File: config.mk
export PLATFORM = asap7
export DESIGN_NAME = instr_fetch
export DESIGN_NICKNAME = d
export VERILOG_FILES = /design/src/rtl/uaz8_pkg.sv /design/src/rtl/fetch_buf.sv /design/src/rtl/instr_fetch.sv
export SDC_FILE = /design/constraint.sdc
export NUM_CORES = 1
export LEC_CHECK = 0
export ABC_CLOCK_PERIOD_IN_PS = 190
export BUFFER_PORTS_ARGS = -buffer_cell BUFx3_ASAP7_75t_R
export CELL_PAD_IN_SITES_DETAIL_PLACEMENT = 0
export CELL_PAD_IN_SITES_GLOBAL_PLACEMENT = 2
export CORE_MARGIN = 1
export CORE_UTILIZATION = 33
export CORNER = BC
export CTS_CLUSTER_DIAMETER = 10
export DETAILED_ROUTE_END_ITERATION = 10
export GPL_TIMING_DRIVEN = 0
export PLACE_DENSITY_LB_ADDON = 0.1
export SETUP_SLACK_MARGIN = 40.0
export SLEW_MARGIN = 20
export SYNTH_ARGS = -nofsm -noshare
export SYNTH_HDL_FRONTEND = slang
export SYNTH_SLANG_ARGS = --single-unit
export TNS_END_PERCENT = 50
File: constraint.sdc
# times in ps, capacitances in fF
create_clock -name i_Clk -period 190 [get_ports i_Clk]
set_clock_uncertainty 10 [all_clocks]
set_input_delay 38 -clock i_Clk [delete_from_list [all_inputs] [get_ports i_Clk]]
set_output_delay 38 -clock i_Clk [all_outputs]
set_load 2 [all_outputs]
File: src/rtl/uaz8_pkg.sv
// Shared definitions for the MicroUAZ8 fetch path: FSM encoding, default
// address width / reset PC, and the fetch buffer depth.
// Optional feature macro: FETCH_PREFETCH_EN (two-entry prefetch buffer).
package uaz8_pkg;

  localparam int unsigned ADDR_W_DEF   = 8;
  localparam int unsigned RESET_PC_DEF = 0;

  // Fetch FSM encoding
  localparam logic [1:0] S_REQ   = 2'd0;
  localparam logic [1:0] S_IDLE  = 2'd1;
  localparam logic [1:0] S_DRAIN = 2'd2;

`ifdef FETCH_PREFETCH_EN
  // Two slots let a fetch overlap a decode stall and stream at 1 byte/cycle.
  localparam int unsigned FETCH_DEPTH = 2;
`else
  // Single slot: fetch waits for each byte to be consumed.
  localparam int unsigned FETCH_DEPTH = 1;
`endif

endpackage

File: src/rtl/fetch_buf.sv
// Small FIFO of {opcode, address} entries between fetch and decode.
// Flush wins over push/pop. Storage is not cleared on flush, so the head
// stays stable (stale) while the buffer is empty.
module fetch_buf #(
  parameter int unsigned      DEPTH   = 1,
  parameter int unsigned      W       = 16,
  parameter logic [W-1:0]     RST_VAL = '0
) (
  input  logic         i_Clk,
  input  logic         i_Rst_n,
  input  logic         i_Push,
  input  logic         i_Pop,
  input  logic         i_Flush,
  input  logic [W-1:0] i_Data,
  output logic [W-1:0] o_Head,
  output logic         o_Full,
  output logic         o_Empty,
  output logic         o_Last_Slot
);

  localparam int unsigned PW = (DEPTH > 1) ? $clog2(DEPTH) : 1;
  localparam int unsigned CW = $clog2(DEPTH + 1);

  logic [W-1:0]  mem_q [DEPTH];
  logic [PW-1:0] rd_q, rd_d, wr_q, wr_d;
  logic [CW-1:0] cnt_q, cnt_d;
  logic          push_ok, pop_ok;

  function automatic logic [PW-1:0] ptr_inc(input logic [PW-1:0] p);
    return (p == PW'(DEPTH - 1)) ? '0 : p + PW'(1);
  endfunction

  assign o_Full      = (cnt_q == CW'(DEPTH));
  assign o_Empty     = (cnt_q == '0);
  assign o_Last_Slot = (cnt_q == CW'(DEPTH - 1));
  assign o_Head      = mem_q[rd_q];

  // A push into a full buffer is only legal when the head leaves this cycle.
  assign pop_ok  = i_Pop  & ~i_Flush & ~o_Empty;
  assign push_ok = i_Push & ~i_Flush & (~o_Full | pop_ok);

  // Pointer and occupancy next-state
  always_comb begin
    rd_d  = rd_q;
    wr_d  = wr_q;
    cnt_d = cnt_q;
    if (i_Flush) begin
      rd_d  = '0;
      wr_d  = '0;
      cnt_d = '0;
    end else begin
      if (push_ok) wr_d = ptr_inc(wr_q);
      if (pop_ok)  rd_d = ptr_inc(rd_q);
      case ({push_ok, pop_ok})
        2'b10:   cnt_d = cnt_q + CW'(1);
        2'b01:   cnt_d = cnt_q - CW'(1);
        default: cnt_d = cnt_q;
      endcase
    end
  end

  // Pointer and occupancy registers
  always_ff @(posedge i_Clk or negedge i_Rst_n) begin
    if (!i_Rst_n) begin
      rd_q  <= '0;
      wr_q  <= '0;
      cnt_q <= '0;
    end else begin
      rd_q  <= rd_d;
      wr_q  <= wr_d;
      cnt_q <= cnt_d;
    end
  end

  // Entry storage; reset value defines the head seen before any fetch
  always_ff @(posedge i_Clk or negedge i_Rst_n) begin
    if (!i_Rst_n) begin
      for (int i = 0; i < int'(DEPTH); i++) mem_q[i] <= RST_VAL;
    end else if (push_ok) begin
      mem_q[wr_q] <= i_Data;
    end
  end

endmodule

File: src/rtl/instr_fetch.sv
// MicroUAZ8 instruction fetch sequencer: walks the program counter, reads
// opcode bytes over a req/ack handshake, buffers them and hands them to
// decode over valid/ready. Jumps flush the buffer; an in-flight read is
// always completed (and discarded) before the new target is requested.
// Optional feature macro: FETCH_PREFETCH_EN (see uaz8_pkg).
module instr_fetch
  import uaz8_pkg::*;
#(
  parameter int unsigned       ADDR_W   = ADDR_W_DEF,
  parameter logic [ADDR_W-1:0] RESET_PC = ADDR_W'(RESET_PC_DEF)
) (
  input  logic              i_Clk,
  input  logic              i_Rst_n,
  output logic              o_Mem_Req,
  output logic [ADDR_W-1:0] o_Mem_Addr,
  input  logic              i_Mem_Ack,
  input  logic [7:0]        i_Mem_Data,
  input  logic              i_Jump,
  input  logic [ADDR_W-1:0] i_Jump_Addr,
  output logic [7:0]        o_Instruction,
  output logic [ADDR_W-1:0] o_PC,
  output logic              o_Valid,
  input  logic              i_Ready
);

  localparam int unsigned EW = 8 + ADDR_W;

  logic [1:0]        state_q, state_d;
  logic [ADDR_W-1:0] fpc_q, fpc_d;
  logic [ADDR_W-1:0] tgt_q, tgt_d;
  logic              started_q;

  logic              ack_acc, pop, push, flush;
  logic              buf_full, buf_empty, buf_last;
  logic              full_after;
  logic [EW-1:0]     head;

  // started_q keeps the request low during and right after reset even
  // though the FSM already sits in S_REQ.
  assign o_Mem_Req  = started_q & (state_q != S_IDLE);
  assign o_Mem_Addr = fpc_q;
  assign ack_acc    = o_Mem_Req & i_Mem_Ack;

  assign o_Valid    = ~buf_empty;
  assign pop        = o_Valid & i_Ready & ~i_Jump;
  // Occupancy after this cycle's push and pop, given that a push happens.
  assign full_after = pop ? buf_full : buf_last;

  assign o_Instruction = head[EW-1:ADDR_W];
  assign o_PC          = head[ADDR_W-1:0];

  // Fetch FSM, fetch pointer and jump-target next-state
  always_comb begin
    state_d = state_q;
    fpc_d   = fpc_q;
    tgt_d   = tgt_q;
    push    = 1'b0;
    flush   = 1'b0;
    if (!started_q) begin
      // No request has been issued yet, so a jump simply retargets.
      if (i_Jump) begin
        flush = 1'b1;
        fpc_d = i_Jump_Addr;
      end
    end else begin
      case (state_q)
        S_REQ: begin
          if (i_Jump) begin
            flush = 1'b1;
            if (ack_acc) begin
              fpc_d = i_Jump_Addr;
            end else begin
              tgt_d   = i_Jump_Addr;
              state_d = S_DRAIN;
            end
          end else if (ack_acc) begin
            push  = 1'b1;
            fpc_d = fpc_q + ADDR_W'(1);
            if (full_after) state_d = S_IDLE;
          end
        end
        S_IDLE: begin
          if (i_Jump) begin
            flush   = 1'b1;
            fpc_d   = i_Jump_Addr;
            state_d = S_REQ;
          end else if (pop) begin
            state_d = S_REQ;
          end
        end
        S_DRAIN: begin
          if (i_Jump) begin
            flush = 1'b1;
            tgt_d = i_Jump_Addr;
          end
          // Drained data is dropped; the newest target always wins.
          if (ack_acc) begin
            fpc_d   = i_Jump ? i_Jump_Addr : tgt_q;
            state_d = S_REQ;
          end
        end
        default: state_d = S_REQ;
      endcase
    end
  end

  // Fetch state registers
  always_ff @(posedge i_Clk or negedge i_Rst_n) begin
    if (!i_Rst_n) begin
      state_q   <= S_REQ;
      fpc_q     <= RESET_PC;
      tgt_q     <= RESET_PC;
      started_q <= 1'b0;
    end else begin
      state_q   <= state_d;
      fpc_q     <= fpc_d;
      tgt_q     <= tgt_d;
      started_q <= 1'b1;
    end
  end

  fetch_buf #(
    .DEPTH   (FETCH_DEPTH),
    .W       (EW),
    .RST_VAL ({8'h00, RESET_PC})
  ) u_buf (
    .i_Clk       (i_Clk),
    .i_Rst_n     (i_Rst_n),
    .i_Push      (push),
    .i_Pop       (pop),
    .i_Flush     (flush),
    .i_Data      ({i_Mem_Data, fpc_q}),
    .o_Head      (head),
    .o_Full      (buf_full),
    .o_Empty     (buf_empty),
    .o_Last_Slot (buf_last)
  );

endmodule

==> results of run 1 <==
==> final cells by class <==
cell class / instances / share of cell area
repair buffers: 86 / 0.185
multi-input cells: 135 / 0.329
clock inverters: 1 / 0.00163
tie cells: 37 / 0.0362
plain buffers: 13 / 0.0428
well taps: 70 / 0.0457
clock buffers: 7 / 0.0150
flip-flops and latches: 36 / 0.306
inverters: 33 / 0.0389
==> cells by family after synthesis <==
kind of cell              count (synthesis)  synth area share
AOI/OAI and AO/OA                        69             0.250
and+or+nand+nor                          63             0.188
other                                     1           0.00146
DFF                                      36             0.455
buffers and inverters                    46            0.0895
xor gates and xnor gates                  3            0.0165
==> power by group through the flow <==
stage | Combinational (mW) | Clock (mW) | Sequential, mW
3_3_place_gp | 0.488 | 0 | 0.435
6_report | 0.594 | 0.182 | 0.425
4_1_cts | 0.570 | 0.186 | 0.423
5_1_grt | 0.621 | 0.193 | 0.429
2_1_floorplan | 0.337 | 0 | 0.430
3_5_place_dp | 0.489 | 0 | 0.435
==> stage by stage <==
step | utilization | hold WS [ps]
5_1_grt | 0.497 | 0.241
3_5_place_dp | 0.425 | 33.9
3_3_place_gp | 0.425 | 33.5
2_1_floorplan | - | 11.1
4_1_cts | 0.479 | 0.636
6_report | 0.497 | 2.30
==> sequential cells by signal (all words and copies together) (netlist names) <==
| register | cells |
|---|---|
| u_buf.o_Full | 1 |
| tgt_q | 8 |
| o_Mem_Addr | 8 |
| state_q | 2 |
| started_q | 1 |
| u_buf.mem_q | 16 |
==> path summary, 6_finish.rpt <==
| check | end | from | depth (start not counted) |
|---|---|---|---|
| setup reg to reg | o_Mem_Addr[2] | state_q[1] | 6 |
| hold / removal | tgt_q[5] | i_Jump_Addr[5] | 2 |
| max in group asynchronous | tgt_q[1] | i_Rst_n | 2 |
| setup / recovery | o_Mem_Addr[2] | state_q[1] | 6 |
| min in group asynchronous | u_buf.mem_q[5] | i_Rst_n | 2 |
| hold reg to reg | u_buf.mem_q[15] | u_buf.mem_q[15] | 2 |
==> Yosys cell counts (2+ instances only) <==
cell type / n
NOR2x1: 10
NAND2x1: 17
AOI22x1: 3
AO32x1: 6
DFFASRHQNx1: 36
INVx1: 30
BUFx2: 7
AND2x2: 12
BUFx6f: 2
OR4x1: 4
OR3x1: 14
OR2x2: 2
AO221x1: 2
XNOR2x2: 2
OA21x2: 26
BUFx3: 3
AND3x1: 2
AO21x1: 19
INVx2: 2
OA211x2: 5
==> worst register-to-register path, stage delays in order (launching register included) <==
cell and delay (ps):
DFFASRHQNx1 49, BUFx6f 18, XNOR2x2 31, AND3x4 21
OA211x2 26, AO21x1 16, AO221x2 25
==> routing by layer <==
metal	up-vias	part of all wire	GRT usage
M2	1363	0.42	0.158
M1	958	-	-
M6	0	0	0
M5	0	0.034	0.0195
M7	-	0	0
M3	116	0.48	0.126
M4	29	0.064	0.0203
==> what timing repair did <==
item / CTS / global route
resized for setup: 37 / 17
gates cloned: 2 / 1
setup buffers: 25 / 6
setup endpoints to repair: 60 / 60
hold buffers: 4 / 3
hold endpoints to repair: 39 / 3
pin swaps: 19 / 14
==> flow_metrics.py, run 1 <==
metrics = {
    "status": {
        "status": "finished, violations left",
        "violations": "negative setup slack",
    },
    "sta": {
        "slew-limit-headroom": 0.729,
        "clock.fmax_ghz": 5.04,
        "fin_crit_ps": 198,
        "period_share": 1.04,
        "worst_slack_ps": -8.45,
        "final-hold-violation-count": 0,
        "final.setup.tns_ps": -28.5,
        "rsz0062_at_grt": "yes",
        "maxSlewViolCount": 0,
        "setup-violations-final": 11,
        "worst_pin_slew_ps": 86.9,
    },
    "clocking": {
        "htree_levels": 2,
        "cts_tree": "done",
        "clk_pin_slew_worst_paths_ps": 26,
        "cts_sinks": 36,
        "cts_made_buffers": 5,
        "cts_root_buf": "BUFx2",
        "clk_latency_ps": 39,
        "clk_path_buf_depth": 2,
    },
    "global_route": {
        "grt_max_degree": 37,
        "grt_usage": 0.0660,
        "grt_pass1_wl_um": 1130,
        "first_global_vias": 2193,
        "grt_overflow": 0,
    },
    "floorplanning": {
        "fp.dieW_um": 11.5,
        "core.rowCount": 35,
        "die_h_um": 11.5,
        "dieArea_sq_um": 133,
        "initial_core_util": 0.334,
        "num_io_pins": 47,
        "fp.coreArea_sq_um": 89.8,
    },
    "yosys": {
        "ys_types": 34,
        "synth_warnings": 1,
        "ys_seq_area_frac": 0.455,
        "synthFlopType": "DFFASRHQNx1",
        "synth-seq-cells": 36,
        "synthArstFlopShare": 1.00,
        "syn_area_sq_um": 30.0,
        "synth_top_area_share": 0.455,
        "ys_top_cells_by_area": "DFFASRHQNx1 (46%), OA21x2 (8.9%), AO21x1 (5.5%)",
        "yosys.area.top_type": "DFFASRHQNx1",
        "synth_area_per_cell_sq_um": 0.138,
        "synthCells": 218,
    },
    "final_layout": {
        "nFillCells": 514,
        "fin_cells": 418,
        "diodes": 0,
        "layout_commonest_cell": "BUFx3",
        "multiInputGateArea_sq_um": 14.7,
        "layout_common_cells": "BUFx3 (64), TIEHIx1 (37), DFFASRHQNx1 (36), OA21x2 (26), INVx1 (23)",
        "num-nets-final": 368,
        "drive_above_1_share": 0.523,
        "area_growth_pct": 49.0,
        "seq_area_sq_um": 13.6,
        "design_area_sq_um": 44.7,
    },
    "power": {
        "finalPower_mw": 1.20,
        "power_switching_uw": 408,
        "combPwrFrac": 0.495,
        "ir_drop_uv": 5270,
        "p_int_uw": 792,
        "pwr-share-seq": 0.354,
        "clkPwrFrac": 0.151,
        "power.density_nw_per_um2": 26900,
        "p_leak_nw": 25.9,
        "p_sw_frac": 0.340,
    },
    "worst_setup_path": {
        "slowest_delay_ps": 49,
        "crit_buf_inv": 1,
        "worst-setup-path-type": "flip-flop to flip-flop",
        "start_kind": "flip-flop",
        "worst_setup_path_end_kind": "flip-flop",
        "crit_arrival_ps": 224,
        "path_cells": "BUFx6f > XNOR2x2 > AND3x4 > OA211x2 > AO21x1 > AO221x2",
        "crit_slowest_cell": "DFFASRHQNx1",
        "cp_max_fo": 5,
        "critPathTopFamily": "compound AO/OA/AOI/OAI gates",
        "required_ps": 216,
        "ff2ff_setup_slack_ps": -8,
    },
    "detailed_routing": {
        "vias_per_cell": 5.90,
        "drt-pass1-iter-count": 3,
        "wire_per_inst_um": 1.67,
        "detail-route-antenna-nets": 0,
        "m4_length_um": 45,
        "drtIter0Drc": 83,
        "via_count": 2466,
        "m3WireLength_um": 339,
        "drt-m2-wl_um": 291,
        "wl_um": 700,
        "drc": 0,
    },
    "placement": {
        "place_area_sq_um": 38.1,
        "dp_hpwl_um": 493,
        "placed_cells": 369,
        "globalplace.congestion": 0.496,
        "dpl_worst_slack_ps": -10.9,
        "portBuffers": 45,
    },
    "hold_path": {
        "hold_class": "input port to flip-flop",
    },
    "flow_run": {
        "cap_violations": 0,
    },
}
Note: power is estimated with default switching activity, not from simulation.
==> inputs of run 2 (changes only) <==
- CELL_PAD_IN_SITES_DETAIL_PLACEMENT: 0 -> 1
- CELL_PAD_IN_SITES_GLOBAL_PLACEMENT: 2 -> 1
- CORE_UTILIZATION: 33 -> 40
- REMOVE_ABC_BUFFERS: unset -> 1
==> flow_metrics.py, run 2 (synthesized netlist as in run 1, its figures left out) <==
metrics = {
    "detailed_routing": {
        "m3WireLength_um": 350,
        "drc": 0,
        "wire_per_inst_um": 1.78,
        "detail-route-antenna-nets": 0,
        "drt-pass1-iter-count": 4,
        "vias_per_cell": 6.10,
        "drt-m2-wl_um": 273,
        "drtIter0Drc": 42,
        "via_count": 2428,
        "wl_um": 709,
        "m4_length_um": 59,
    },
    "sta": {
        "worst_pin_slew_ps": 86.5,
        "fin_crit_ps": 205,
        "final-hold-violation-count": 0,
        "clock.fmax_ghz": 4.89,
        "whs_ps": 1.69,
        "slew-limit-headroom": 0.730,
        "setup-violations-final": 26,
        "worst_slack_ps": -14.6,
        "maxSlewViolCount": 0,
        "rsz0062_at_grt": "yes",
        "period_share": 1.08,
    },
    "placement": {
        "dp_hpwl_um": 462,
        "globalplace.congestion": 0.507,
        "portBuffers": 46,
    },
    "final_layout": {
        "regMostFlops": "u_buf.mem_q",
        "nFillCells": 565,
        "drive_above_1_share": 0.485,
        "layout_common_cells": "BUFx3 (71), TIEHIx1 (37), DFFASRHQNx1 (36), OA21x2 (26), INVx1 (22)",
        "area_growth_pct": 38.0,
        "layout_commonest_cell": "BUFx3",
        "largest_register_ffs": 16,
        "num-nets-final": 356,
        "diodes": 0,
    },
    "clocking": {
        "htree_levels": 2,
        "clk_latency_ps": 39,
        "cts_tree": "done",
        "clk_path_buf_depth": 2,
        "cts_root_buf": "BUFx2",
        "cts_sinks": 36,
        "cts_made_buffers": 5,
        "clk_pin_slew_worst_paths_ps": 27,
    },
    "global_route": {
        "busiest_layer": "M2",
        "first_global_vias": 2350,
        "grt_overflow": 0,
        "grt_max_degree": 37,
        "grt_use_m2": 0.166,
        "grt_usage": 0.0767,
        "gr-usage-m4": 0.0238,
        "use_m3": 0.159,
        "grt_pass1_wl_um": 1100,
    },
    "floorplanning": {
        "core.rowCount": 31,
        "initial_core_util": 0.417,
        "die_h_um": 10.7,
        "dieArea_sq_um": 114,
        "fp.coreArea_sq_um": 71.9,
        "num_io_pins": 47,
        "fp.dieW_um": 10.7,
    },
    "status": {
        "status": "finished, violations left",
        "violations": "negative setup slack",
    },
    "worst_setup_path": {
        "worst_setup_path_end_kind": "flip-flop",
        "cp_max_fo": 4,
        "required_ps": 215,
        "reg2reg_from": "state_q[0]",
        "worst-setup-path-type": "flip-flop to flip-flop",
        "ff2ff_setup_slack_ps": -15,
        "crit_arrival_ps": 230,
        "start_kind": "flip-flop",
        "reg2reg_to": "o_Mem_Addr[2]",
        "rr_worst_depth": 6,
    },
    "power": {
        "p_leak_nw": 22.3,
        "p_int_uw": 752,
        "power_switching_uw": 395,
        "ir_drop_uv": 6160,
        "clkPwrFrac": 0.157,
        "combPwrFrac": 0.472,
        "p_sw_frac": 0.344,
        "power.density_nw_per_um2": 27700,
        "pwr-share-seq": 0.371,
        "finalPower_mw": 1.15,
    },
    "hold_path": {
        "hold_path_end": "tgt_q[4]",
        "hold_class": "input port to flip-flop",
        "worstHoldPathCells": 2,
        "hp-start": "i_Jump_Addr[4]",
    },
    "flow_run": {
        "cap_violations": 0,
    },
}
run 2: cell types whose count changed in the layout (fill, tap and decap cells not counted), sizes merged:
cell,delta
BUF,-15
NOR2,+2
OR3,+1
run 2: layout make-up:
type                            instances  area (sq um)  share of cell area
Tap cell                               62          1.81              0.0437
Tie cell                               37          1.62              0.0391
Sequential cell                        36          13.6               0.330
Clock buffer                            7         0.671              0.0162
Multi-Input combinational cell        138          14.2               0.344
Inverter                               33          1.68              0.0405
Clock inverter                          1        0.0729             0.00176
Timing Repair Buffer                   84          7.67               0.185
run 2: how the worst max path moves through the flow:
stage	to	from	slack, ps	cells after the start
global route	o_Mem_Addr[1]	started_q	-19	5
floorplan	u_buf.mem_q[11]	state_q[1]	-37	5
CTS	o_Mem_Req	started_q	-12	4
detailed placement	u_buf.mem_q[9]	state_q[1]	-66	5
finish	o_Mem_Addr[2]	state_q[0]	-15	6
global placement	u_buf.mem_q[9]	state_q[1]	-67	5
run 2: metrics by stage:
stage / area, sq um / setup slack, ps / instances / utilization / TNS, ps
after floorplan: 30.4 / -37.3 / 241 / - / -670
after global placement: 36.2 / -67.0 / 349 / 0.504 / -1587
after detailed placement: 36.2 / -66.4 / 349 / 0.504 / -1589
after CTS: 40.0 / -11.7 / 386 / 0.557 / -140
after global routing: 41.4 / -19.4 / 398 / 0.576 / -303
final: 41.4 / -14.6 / 398 / 0.576 / -221
run 2: critical path: stages (launching register included):
cell	delay, ps
DFFASRHQNx1	53
BUFx3	19
XNOR2x2	30
AND3x4	23
OA211x2	25
AO21x1	16
AO221x2	25
run 2: power by group through the flow:
stage          sequential [mW]  clock, mW  combinational [mW]
2_1_floorplan            0.437          0               0.302
3_3_place_gp             0.444          0               0.451
3_5_place_dp             0.445          0               0.454
4_1_cts                  0.427      0.183               0.517
5_1_grt                  0.430      0.190               0.567
6_report                 0.425      0.180               0.541
run 2: metal layers:
layer	vias to the layer above	share of wire
M1	938	-
M2	1345	0.39
M3	121	0.49
M4	24	0.083
M5	0	0.037
M6	0	0
M7	-	0
run 2: what timing repair did:
| item | 4_1_cts | 5_1_grt |
|---|---|---|
| hold buffers | 3 | 3 |
| gates cloned | 2 | 1 |
| setup buffers | 24 | 8 |
| gates resized for setup | 20 | 11 |
| hold endpoints to repair | 29 | 3 |
| setup endpoints to repair | 60 | 60 |
| pin swaps | 14 | 25 |
==> inputs of run 3 (changes only) <==
- ABC_CLOCK_PERIOD_IN_PS: 190 -> 180
- clock period: 190 -> 180 ps (I/O delays scaled with it)
==> flow_metrics.py, run 3 (synthesized netlist as in run 1, its figures left out) <==
metrics = {
    "power": {
        "p_leak_nw": 21.3,
        "power.density_nw_per_um2": 29400,
        "ir_drop_uv": 5920,
    },
    "worst_setup_path": {
        "critPathTopFamily": "compound AO/OA/AOI/OAI gates",
        "crit_slowest_cell": "DFFASRHQNx1",
        "crit_buf_inv": 1,
        "crit_start": "state_q[0]",
        "worst_setup_path_end_kind": "flip-flop",
        "crit_arrival_ps": 225,
        "slowest_delay_ps": 48,
        "required_ps": 205,
        "cp_max_fo": 4,
        "reg2reg_from": "state_q[0]",
        "worst-setup-path-type": "flip-flop to flip-flop",
        "start_kind": "flip-flop",
        "path_cells": "BUFx3 > XNOR2x2 > AND3x2 > OA211x2 > AO21x1 > AO221x2",
    },
    "final_layout": {
        "drive_above_1_share": 0.482,
        "layout_common_cells": "BUFx3 (68), TIEHIx1 (37), DFFASRHQNx1 (36), OA21x2 (26), INVx1 (22)",
        "area_growth_pct": 35.8,
        "num-nets-final": 352,
        "layout_commonest_cell": "BUFx3",
        "final_util": 0.567,
        "fin_cells": 394,
        "diodes": 0,
        "regMostFlops": "u_buf.mem_q",
        "largest_register_ffs": 16,
    },
    "global_route": {
        "grt_pass1_wl_um": 1090,
        "grt_overflow": 0,
        "grt_usage": 0.0752,
        "first_global_vias": 2345,
        "grt_max_degree": 37,
    },
    "placement": {
        "portBuffers": 46,
        "globalplace.congestion": 0.507,
        "dp_hpwl_um": 462,
        "placed_cells": 349,
    },
    "clocking": {
        "cts_made_buffers": 5,
        "htree_levels": 2,
        "clk_latency_ps": 39,
        "cts_tree": "done",
        "cts_sinks": 36,
        "clk_path_buf_depth": 2,
        "cts_root_buf": "BUFx2",
        "clk_pin_slew_worst_paths_ps": 26,
    },
    "hold_path": {
        "hold_class": "input port to asynchronous set/reset pin",
    },
    "sta": {
        "maxSlewViolCount": 0,
        "slew-limit-headroom": 0.686,
        "worst_pin_slew_ps": 100,
        "rsz0062_at_grt": "yes",
        "clock.fmax_ghz": 5.00,
        "worst_slack_ps": -19.9,
        "setup-violations-final": 34,
        "period_share": 1.11,
        "fin_crit_ps": 200,
        "final-hold-violation-count": 2,
        "whs_ps": -1.20,
    },
    "detailed_routing": {
        "wire_per_inst_um": 1.71,
        "via_count": 2429,
        "drc": 0,
        "drtIter0Drc": 61,
        "m3WireLength_um": 327,
        "vias_per_cell": 6.16,
        "wl_um": 672,
        "m4_length_um": 59,
        "routed.top_layer": "M5",
        "drt-m2-wl_um": 258,
        "detail-route-antenna-nets": 0,
        "drt-pass1-iter-count": 3,
    },
    "floorplanning": {
        "fp.dieW_um": 10.7,
        "fp.coreArea_sq_um": 71.9,
        "dieArea_sq_um": 114,
        "die_h_um": 10.7,
        "core.rowCount": 31,
        "initial_core_util": 0.417,
        "num_io_pins": 47,
    },
    "flow_run": {
        "cap_violations": 0,
    },
    "status": {
        "status": "finished, violations left",
        "violations": "negative hold slack, negative setup slack",
    },
}
run 3: per-stage QoR:
step	setup TNS [ps]	cell area (sq um)	hold slack, ps	total power, mW	setup WS (ps)
5_1_grt	-557	40.7	2.28	1.24	-23.1
4_1_cts	-408	40.0	1.89	1.19	-19.8
3_5_place_dp	-1906	36.2	34.4	0.949	-76.4
6_report	-436	40.7	-1.20	1.20	-19.9
2_1_floorplan	-990	30.4	9.10	0.781	-47.3
3_3_place_gp	-1905	36.2	33.9	0.945	-77.0
run 3: where the power goes:
part / total [mW] / internal (mW) / leakage (nW) / switching (mW)
sequential: 0.446 / 0.397 / 4.23 / 0.0490
clock: 0.191 / 0.0853 / 0.538 / 0.106
combinational: 0.561 / 0.304 / 16.5 / 0.257
total: 1.20 / 0.786 / 21.3 / 0.413
run 3: area by class of cell:
class | count | area (sq um)
tap | 62 | 1.81
tie | 37 | 1.62
clock buffer | 7 | 0.671
clock inverter | 1 | 0.0729
fill | 566 | 31.1
timing repair buffer | 82 | 7.33
multi-input combinational | 136 | 13.9
inverter | 33 | 1.69
sequential | 36 | 13.6
run 3: metal layers:
metal	vias up	track usage
M3	140	0.157
M6	0	0
M2	1333	0.165
M1	927	-
M5	0	0.0233
M4	29	0.0209
M7	-	0
run 3: what timing repair did:
item / 4_1_cts / 5_1_grt
resized for setup: 14 / 10
pin swaps: 10 / 11
endpoints found under the hold margin: 45 / 0
endpoints found under the setup margin: 61 / 60
hold buffers: 9 / 0
setup buffers: 21 / 6
cloned: 1 / 0
run 3: worst paths after layout:
check | end | slack (ps) | depth (start not counted)
worst max-delay path | o_Mem_Addr[2] | -20 | 6
worst min-delay path | tgt_q[5] | -1 | 2
worst max register to register | o_Mem_Addr[2] | -20 | 6
worst min register to register | u_buf.mem_q[14] | 38 | 2
max in group asynchronous | u_buf.mem_q[1] | 129 | 2
min in group i_Clk | u_buf.o_Full | 2 | 3
